[config.mk]
export PLATFORM = ihp-sg13g2
export DESIGN_NAME = divide_controller
export DESIGN_NICKNAME = d
export VERILOG_FILES = /design/src/rtl/divide_controller_pkg.sv /design/src/rtl/divide_controller.sv
export SDC_FILE = /design/constraint.sdc
export NUM_CORES = 1
export LEC_CHECK = 0
export BUFFER_PORTS_ARGS = -buffer_cell sg13g2_buf_2
export CORE_ASPECT_RATIO = 0.8
export CORE_MARGIN = 20
export CORE_UTILIZATION = 44
export DETAILED_ROUTE_END_ITERATION = 8
export PLACE_DENSITY_LB_ADDON = 0.1
export SYNTH_ARGS = -nofsm -noshare
export SYNTH_HDL_FRONTEND = slang
export SYNTH_SLANG_ARGS = --single-unit
[constraint.sdc]
create_clock -name clock -period 1.1 [get_ports clock]
set_input_delay 0.165 -clock clock [delete_from_list [all_inputs] [get_ports clock]]
set_output_delay 0.165 -clock clock [all_outputs]
set_load 0.005 [all_outputs]
[src/rtl/divide_controller_pkg.sv]
// Shared types and constants for the EX-stage divide sequencer.
// Operand width is fixed here because the request/result structs depend on it.
package divide_controller_params;

  localparam int DIV_DATA_WIDTH      = 32;
  localparam int DEFAULT_MAX_LATENCY = 64;

  typedef logic [DIV_DATA_WIDTH-1:0] div_word_t;

  typedef enum logic [2:0] {
    IDLE,
    ISSUE,
    WAIT,
    HOLD,
    DRAIN
  } DivideState;

  typedef struct packed {
    logic      is_signed;
    div_word_t dividend;
    div_word_t divisor;
  } DivideRequest;

  typedef struct packed {
    div_word_t quotient;
    div_word_t remainder;
  } DivideResult;

endpackage

[src/rtl/divide_controller.sv]
// Sequences one divide at a time through the stream-handshake divider IP,
// holds the result for the IO stage and stalls EX until it is available.
module divide_controller
  import divide_controller_params::*;
#(
  parameter int DATA_WIDTH  = DIV_DATA_WIDTH,
  parameter int MAX_LATENCY = DEFAULT_MAX_LATENCY,
  parameter int COUNT_WIDTH = 7
) (
  input  logic                  clock,
  input  logic                  reset_n,
  input  logic                  request_valid,
  input  logic                  request_signed,
  input  logic [DATA_WIDTH-1:0] dividend,
  input  logic [DATA_WIDTH-1:0] divisor,
  input  logic                  flush,
  input  logic                  result_accept,
  output logic                  ready_go,
  output logic                  result_valid,
  output logic [DATA_WIDTH-1:0] quotient,
  output logic [DATA_WIDTH-1:0] remainder,
  output logic                  div_in_valid,
  output logic                  div_in_signed,
  input  logic                  div_in_ready,
  output logic [DATA_WIDTH-1:0] div_dividend,
  output logic [DATA_WIDTH-1:0] div_divisor,
  input  logic                  div_out_valid,
  input  logic [DATA_WIDTH-1:0] div_out_quotient,
  input  logic [DATA_WIDTH-1:0] div_out_remainder,
  output logic                  timeout_error
);

  if (DATA_WIDTH != DIV_DATA_WIDTH) begin : g_bad_data_width
    $error("DATA_WIDTH must equal divide_controller_params::DIV_DATA_WIDTH");
  end
  if ((2 ** COUNT_WIDTH) <= MAX_LATENCY) begin : g_bad_count_width
    $error("COUNT_WIDTH too small for MAX_LATENCY");
  end

  localparam logic [COUNT_WIDTH-1:0] WD_LIMIT = COUNT_WIDTH'(MAX_LATENCY);
  localparam logic [COUNT_WIDTH-1:0] WD_LAST  = COUNT_WIDTH'(MAX_LATENCY - 1);

  DivideState             state_q;
  DivideRequest           req_q;
  DivideResult            res_q;
  logic                   cancel_q;
  logic                   div_in_valid_q;
  logic                   result_valid_q;
  logic                   ready_go_q;
  logic                   timeout_q;
  logic [COUNT_WIDTH-1:0] wd_q;
  logic [COUNT_WIDTH-1:0] wd_d;

  // Watchdog saturates so a very late response cannot wrap it back to zero.
  always_comb begin
    wd_d = wd_q;
    if (wd_q != WD_LIMIT) wd_d = wd_q + COUNT_WIDTH'(1);
  end

  // NOTE: every register, including the datapath latches, is cleared by the
  // asynchronous reset so all outputs read 0 the moment reset_n falls.
  always_ff @(posedge clock or negedge reset_n) begin
    if (!reset_n) begin
      state_q        <= IDLE;
      req_q          <= '0;
      res_q          <= '0;
      cancel_q       <= 1'b0;
      div_in_valid_q <= 1'b0;
      result_valid_q <= 1'b0;
      ready_go_q     <= 1'b0;
      timeout_q      <= 1'b0;
      wd_q           <= '0;
    end else begin
      // NOTE: sequential state uses non-blocking assignments only, so every
      // branch below sees the pre-edge value of state_q and friends.
      case (state_q)
        IDLE: begin
          if (request_valid && !flush) begin
            req_q.is_signed <= request_signed;
            req_q.dividend  <= dividend;
            req_q.divisor   <= divisor;
            cancel_q        <= 1'b0;
            div_in_valid_q  <= 1'b1;
            state_q         <= ISSUE;
          end
        end
        ISSUE: begin
          // The operand beat cannot be withdrawn, so a flush here only marks
          // the eventual result for discard.
          if (div_in_ready) begin
            div_in_valid_q <= 1'b0;
            cancel_q       <= 1'b0;
            wd_q           <= '0;
            state_q        <= (cancel_q || flush) ? DRAIN : WAIT;
          end else if (flush) begin
            cancel_q <= 1'b1;
          end
        end
        WAIT: begin
          wd_q <= wd_d;
          if (wd_q == WD_LAST) timeout_q <= 1'b1;
          if (flush) begin
            wd_q    <= '0;
            state_q <= div_out_valid ? IDLE : DRAIN;
          end else if (div_out_valid) begin
            res_q.quotient  <= div_out_quotient;
            res_q.remainder <= div_out_remainder;
            result_valid_q  <= 1'b1;
            ready_go_q      <= 1'b1;
            state_q         <= HOLD;
          end
        end
        HOLD: begin
          if (flush || result_accept) begin
            result_valid_q <= 1'b0;
            ready_go_q     <= 1'b0;
            state_q        <= IDLE;
          end
        end
        DRAIN: begin
          wd_q <= wd_d;
          if (wd_q == WD_LAST) timeout_q <= 1'b1;
          if (div_out_valid) state_q <= IDLE;
        end
        default: state_q <= IDLE;
      endcase
    end
  end

  assign ready_go      = ready_go_q;
  assign result_valid  = result_valid_q;
  assign quotient      = res_q.quotient;
  assign remainder     = res_q.remainder;
  assign div_in_valid  = div_in_valid_q;
  assign div_in_signed = req_q.is_signed;
  assign div_dividend  = req_q.dividend;
  assign div_divisor   = req_q.divisor;
  assign timeout_error = timeout_q;

endmodule

==> results of run 1 <==
-- kinds of logic after synthesis --
logic type             Yosys count
muxes                          132
buffers and inverters           21
and+or+nand+nor                 44
AOI/OAI and AO/OA               28
DFF                            143
-- cells in the mapped netlist --
master / n / area share (%)
mux2_1: 132 / 23
a21oi_1: 7 / 0.62
nand3_1: 4 / 0.35
nor2_1: 11 / 0.77
nor2b_2: 1 / 0.12
or2_1: 2 / 0.18
a21oi_2: 1 / 0.14
nor2b_1: 1 / 0.088
a221oi_1: 1 / 0.14
inv_1: 3 / 0.16
buf_1: 2 / 0.14
nor2_2: 2 / 0.21
nand4_1: 1 / 0.11
buf_4: 11 / 1.5
nand2b_1: 5 / 0.44
a21o_1: 5 / 0.62
dfrbpq_1: 143 / 68
and2_1: 2 / 0.18
and3_1: 1 / 0.12
nand2_1: 8 / 0.56
nor4_1: 1 / 0.11
buf_8: 1 / 0.23
a22oi_1: 2 / 0.21
o21ai_1: 12 / 1.1
nand3b_1: 1 / 0.12
buf_2: 4 / 0.35
nor3_1: 4 / 0.35
-- critical path, delay by kind of cell, from the launching register on --
kind / cells / cell delay [ns]
flops: 1 / 0.22
mux: 1 / 0.17
buf+inv: 4 / 0.40
simple gates: 1 / 0.13
-- what timing repair did --
action / in CTS / in global routing
resized for setup: 3 / 22
pin swaps: 2 / 3
endpoints found under the setup margin: 91 / 126
hold endpoints to repair: 127 / 1
hold buffers: 127 / 1
setup buffers: 3 / 2
-- power by group --
group          switching [W]  internal, W
sequential          0.000922       0.0103
combinational        0.00197      0.00312
clock                0.00189      0.00435
total                0.00478       0.0178
-- final timing paths --
kind / startpoint / to / depth (start not counted)
min reg2reg: div_in_valid / div_in_valid / 2
min: dividend[2] / div_dividend[2] / 2
max in group asynchronous: reset_n / div_divisor[20] / 3
max reg2reg: state_q[0] / div_dividend[31] / 6
max: state_q[0] / div_dividend[31] / 6
min in group asynchronous: reset_n / div_divisor[9] / 2
-- registers in the layout (all words and copies together) (netlist names) --
register,flops
cancel_q,1
timeout_error,1
div_in_valid,1
remainder,32
quotient,32
div_in_signed,1
div_dividend,32
ready_go,1
wd_q,7
state_q,3
div_divisor,32
-- layout make-up --
cell class / count / area (um^2)
fillers: 822 / 5690
clock inverters: 15 / 81.6
clock buffers: 49 / 1500
repair buffers: 467 / 5230
inverters: 3 / 21.8
flip-flops and latches: 143 / 7010
multi-input cells: 204 / 3070
-- through the flow --
| step | utilization [%] | area (um^2) |
|---|---|---|
| 3_3_place_gp | 58.0 | 13100 |
| 3_5_place_dp | 58.0 | 13100 |
| 5_1_grt | 74.8 | 16900 |
| 6_report | 74.8 | 16900 |
| 2_1_floorplan | - | 10300 |
| 4_1_cts | 74.3 | 16800 |
-- layer usage --
metal   up-vias  GRT usage (%)  share of wire [%]
Metal5        -              0                  0
Metal4        0          0.613                2.1
Metal3       70           16.3                 44
Metal2     2369           26.5                 54
Metal1     2447              -                  -
==> impl_metrics.toml, run 1 <==
[outcome]
status = "finished with violations"
violations = "fanout limit"

[logic_synthesis]
synth_comb_area_leader = "multiplexers"
synth_seq_cells = 143
ys_seq_area_share_pct = 67.9
ys.warnings.count = 1
syn-cell-area_um2 = 10300
synth.avg_cell_area_um2 = 28.0
synth-compound-area-share_pct = 2.78
synthXorXnorAreaFrac_pct = 0
ys_types = 27
synth_simple_gate_area_share_pct = 3.71
yosys-mux-area-fraction_pct = 23.2
netlist_instances = 368
synth_fp_nets = 504

[clocking]
h-tree-depth = 5
insertion_delay_ns = 0.37
cts.sinks = 143
path_clk_slew_ns = 0.03
cts_tree = "built"
cts_buffers = 49
clock_path_buffers = 3
cts_root_buf = "buf_8"

[timing]
setup_ws_ns = 0.0623
max_slew_margin_pct = 90.3
fin_crit_sh_pct = 94.3
fmax_ghz = 0.964
timing.setup.tns_ns = 0
clock_skew_ns = 0.0102
fin_crit_ns = 1.04
hold_viol = 0
drv_fanout = 1
setup_viol = 0
timing.hold.ws_ns = 0.0187
slew_violations = 0
tightest_slew_ns = 0.244

[worst_setup_path]
crit_chain = "inv_4 -> nand4_1 -> buf_4 -> buf_4 -> buf_4 -> mux2_1"
cp.arrival_ns = 1.27
cp_slowest_stage_delay_ns = 0.22
required_ns = 1.34
critical_path.most_common_cell = "buf_4"
crit_fanout = 8
cp-end-kind = "flop"
start_kind = "flop"
worstSetupPathType = "flop to flop"
r2r_setup_slack_ns = 0.06
crit_path_top_delay_cell = "dfrbpq_2"

[die]
die_w_um = 211
die_h_um = 177
taps = 0
rows = 35
core_area_um2 = 22600
dieArea_um2 = 37400
initial_utilization_pct = 45.7
io_pins = 269

[route]
routed-wl-metal3_um = 13300
wl_metal4_um = 635
postRouteAntennaNets = 0
finalWirelength_um = 30300
drt_first_pass_iters = 4
via_count = 4886
drtIter0Drc = 242
wl_metal2_um = 16300
wl_per_cell_um = 34.3
viasPerCell = 5.55
drc = 0

[pwr]
power_leakage_nw = 553
power_w = 0.0226
power_density_nw_per_um2 = 1340
ir_drop_v = 0.0269

[placement]
dp_slack_ns = -0.212
gp_congestion = 0.594
portBuffers = 268
dp_hpwl_um = 20400
post-place-cells = 684

[finish]
syn2layout_area_growth_pct = 63.9
layout-drive-gt1-share_pct = 40.9
layout_commonest_cell = "buf_2"
fin_nets = 1004
num_antenna_cells = 0
layout_common_cells = "buf_2 (283), dfrbpq_1 (140), mux2_1 (132)"
fin_cells = 881

[flow_run]
max_cap_viol_count = 0

[grt]
grt_pass1_wl_um = 43400
grt_max_degree = 17
track_usage_pct = 10.5
gr-total-overflow = 0
antenna_found_initial = 0
grt_pass1_vias = 5388

[min_path]
min_path_type = "primary input to flop"
Note: power is estimated with default switching activity, not from simulation.
==> inputs of run 2 (changes only) <==
--- a/config.mk
+++ b/config.mk
@@ -10,7 +10,8 @@
 export CORE_MARGIN = 20
 export CORE_UTILIZATION = 44
 export DETAILED_ROUTE_END_ITERATION = 8
-export PLACE_DENSITY_LB_ADDON = 0.1
+export PLACE_DENSITY = 0.79
+export REMOVE_ABC_BUFFERS = 1
 export SYNTH_ARGS = -nofsm -noshare
 export SYNTH_HDL_FRONTEND = slang
 export SYNTH_SLANG_ARGS = --single-unit
==> run 2 against run 1 <==
Routed wire length up 9.7%. Utilization rose by 1.2 points. Register-to-register slack worse by 0.05 ns. Largest cell class unchanged. Sequential power is essentially flat. Flip-flop and latch count did not move. The flow still finishes with violations (fanout limit). Sequential share of layout area shrank 0.67 points. Die area unchanged.
==> impl_metrics.toml, run 2 (synthesized netlist as in run 1, its figures left out) <==
[finish]
layout-drive-gt1-share_pct = 42.5
fin_nets = 1002
num_antenna_cells = 0
syn2layout_area_growth_pct = 66.6
layout_common_cells = "buf_2 (285), dfrbpq_1 (140), mux2_1 (132)"
layout_commonest_cell = "buf_2"

[die]
dieArea_um2 = 37400
die_h_um = 177
initial_utilization_pct = 45.7
core_area_um2 = 22600
die_w_um = 211
rows = 35
io_pins = 269
taps = 0

[route]
drtIter0Drc = 238
drc = 0
drt_first_pass_iters = 4
finalWirelength_um = 33200
postRouteAntennaNets = 0
wl_per_cell_um = 37.7
viasPerCell = 5.84
via_count = 5132

[outcome]
violations = "fanout limit"
status = "finished with violations"

[timing]
setup_viol = 0
drv_fanout = 1
timing.hold.ws_ns = 0.0113
grt_setup_unrepaired = "true"
clock_skew_ns = 0.00936
hold_viol = 0
timing.setup.tns_ns = 0
max_slew_margin_pct = 89.8
tightest_slew_ns = 0.257
fin_crit_sh_pct = 99.1
fmax_ghz = 0.918
fin_crit_ns = 1.09
slew_violations = 0

[placement]
gp_congestion = 0.655
dp_hpwl_um = 21100
portBuffers = 268

[worst_setup_path]
cp-end-kind = "flop"
crit_path_top_delay_cell = "nand4_1"
reg2reg_from = "state_q[2]"
worstReg2RegEnd = "div_dividend[16]"
critical_path.most_common_cell = "buf_8"
r2r_setup_slack_ns = 0.01
crit_fanout = 8
start_kind = "flop"
crit_chain = "nor2_2 -> nand4_1 -> buf_8 -> buf_8 -> buf_16 -> mux2_1"
crit_buf_inv = 3
cp_slowest_stage_delay_ns = 0.22
cp.arrival_ns = 1.33
required_ns = 1.34
worstSetupPathType = "flop to flop"
critPathTopFamily = "buffers and inverters"
r2r_cells = 6

[clocking]
insertion_delay_ns = 0.37
cts_root_buf = "buf_8"
cts.sinks = 143
cts_buffers = 49
clock_path_buffers = 3
path_clk_slew_ns = 0.02
cts_tree = "built"
h-tree-depth = 5

[flow_run]
max_cap_viol_count = 0

[grt]
grt_pass1_wl_um = 45700
grt_max_degree = 17
track_usage_pct = 11.2
grt_pass1_vias = 5538
antenna_found_initial = 0
gr-total-overflow = 0

[min_path]
holdPathEnd = "div_divisor[4]"
min_from = "divisor[4]"
min_path_cells = 2
min_path_type = "primary input to flop"

[pwr]
power_leakage_nw = 554
ir_drop_v = 0.0160
power_density_nw_per_um2 = 1340
## run 2: how the worst max path moves through the flow
stage          startpoint                to  cells past startpoint
3_3_place_gp        flush  div_dividend[29]                      7
6_report       state_q[2]  div_dividend[16]                      6
3_5_place_dp        flush   div_dividend[4]                      7
5_1_grt        state_q[1]           wd_q[4]                      7
2_1_floorplan  state_q[2]   div_dividend[0]                      3
4_1_cts        state_q[2]   div_divisor[31]                      6
## run 2: report_power, final
group	internal (W)	switching [W]
clock	0.00435	0.00191
combinational	0.00330	0.00213
sequential	0.0103	0.00106
total	0.0180	0.00510
## run 2: area by class of cell
type,instances,area [um^2]
clock buffers,49,1500
clock inverters,15,81.6
fillers,760,5410
inverters,3,23.6
multi-input cells,204,3070
flip-flops and latches,143,7010
repair buffers,465,5500
## run 2: timing repair
action / 4_1_cts / 5_1_grt
setup endpoints to repair: 80 / 65
pin swaps: 2 / 5
hold buffers: 111 / 5
resized for setup: 7 / 32
setup buffers: 2 / 6
endpoints found under the hold margin: 111 / 5
## run 2: worst reg2reg max path, stage delays in order, from the launching register on
cell and delay [ns]:
dfrbpq_2 0.20, nor2_2 0.07, nand4_1 0.22, buf_8 0.15
buf_8 0.09, buf_16 0.08, mux2_1 0.15
## run 2: layer usage
metal   vias to the layer above  GRT usage (%)  wire length [um]
Metal3                      158           18.6             15400
Metal4                        0          0.469               999
Metal2                     2530           26.7             16700
Metal5                        -              0                 0
Metal1                     2444              -                 -
## run 2: stage by stage
step           utilization, %  std cells  total power [W]  instance area (um^2)  setup WS (ns)
2_1_floorplan               -        350           0.0133                 10100          -2.53
3_3_place_gp             59.0        690           0.0158                 13300        -0.0511
3_5_place_dp             59.0        691           0.0160                 13300        -0.0854
4_1_cts                  74.2        868           0.0225                 16800       0.000954
5_1_grt                  76.1        879           0.0238                 17200        -0.0306
6_report                 76.1        879           0.0231                 17200         0.0102
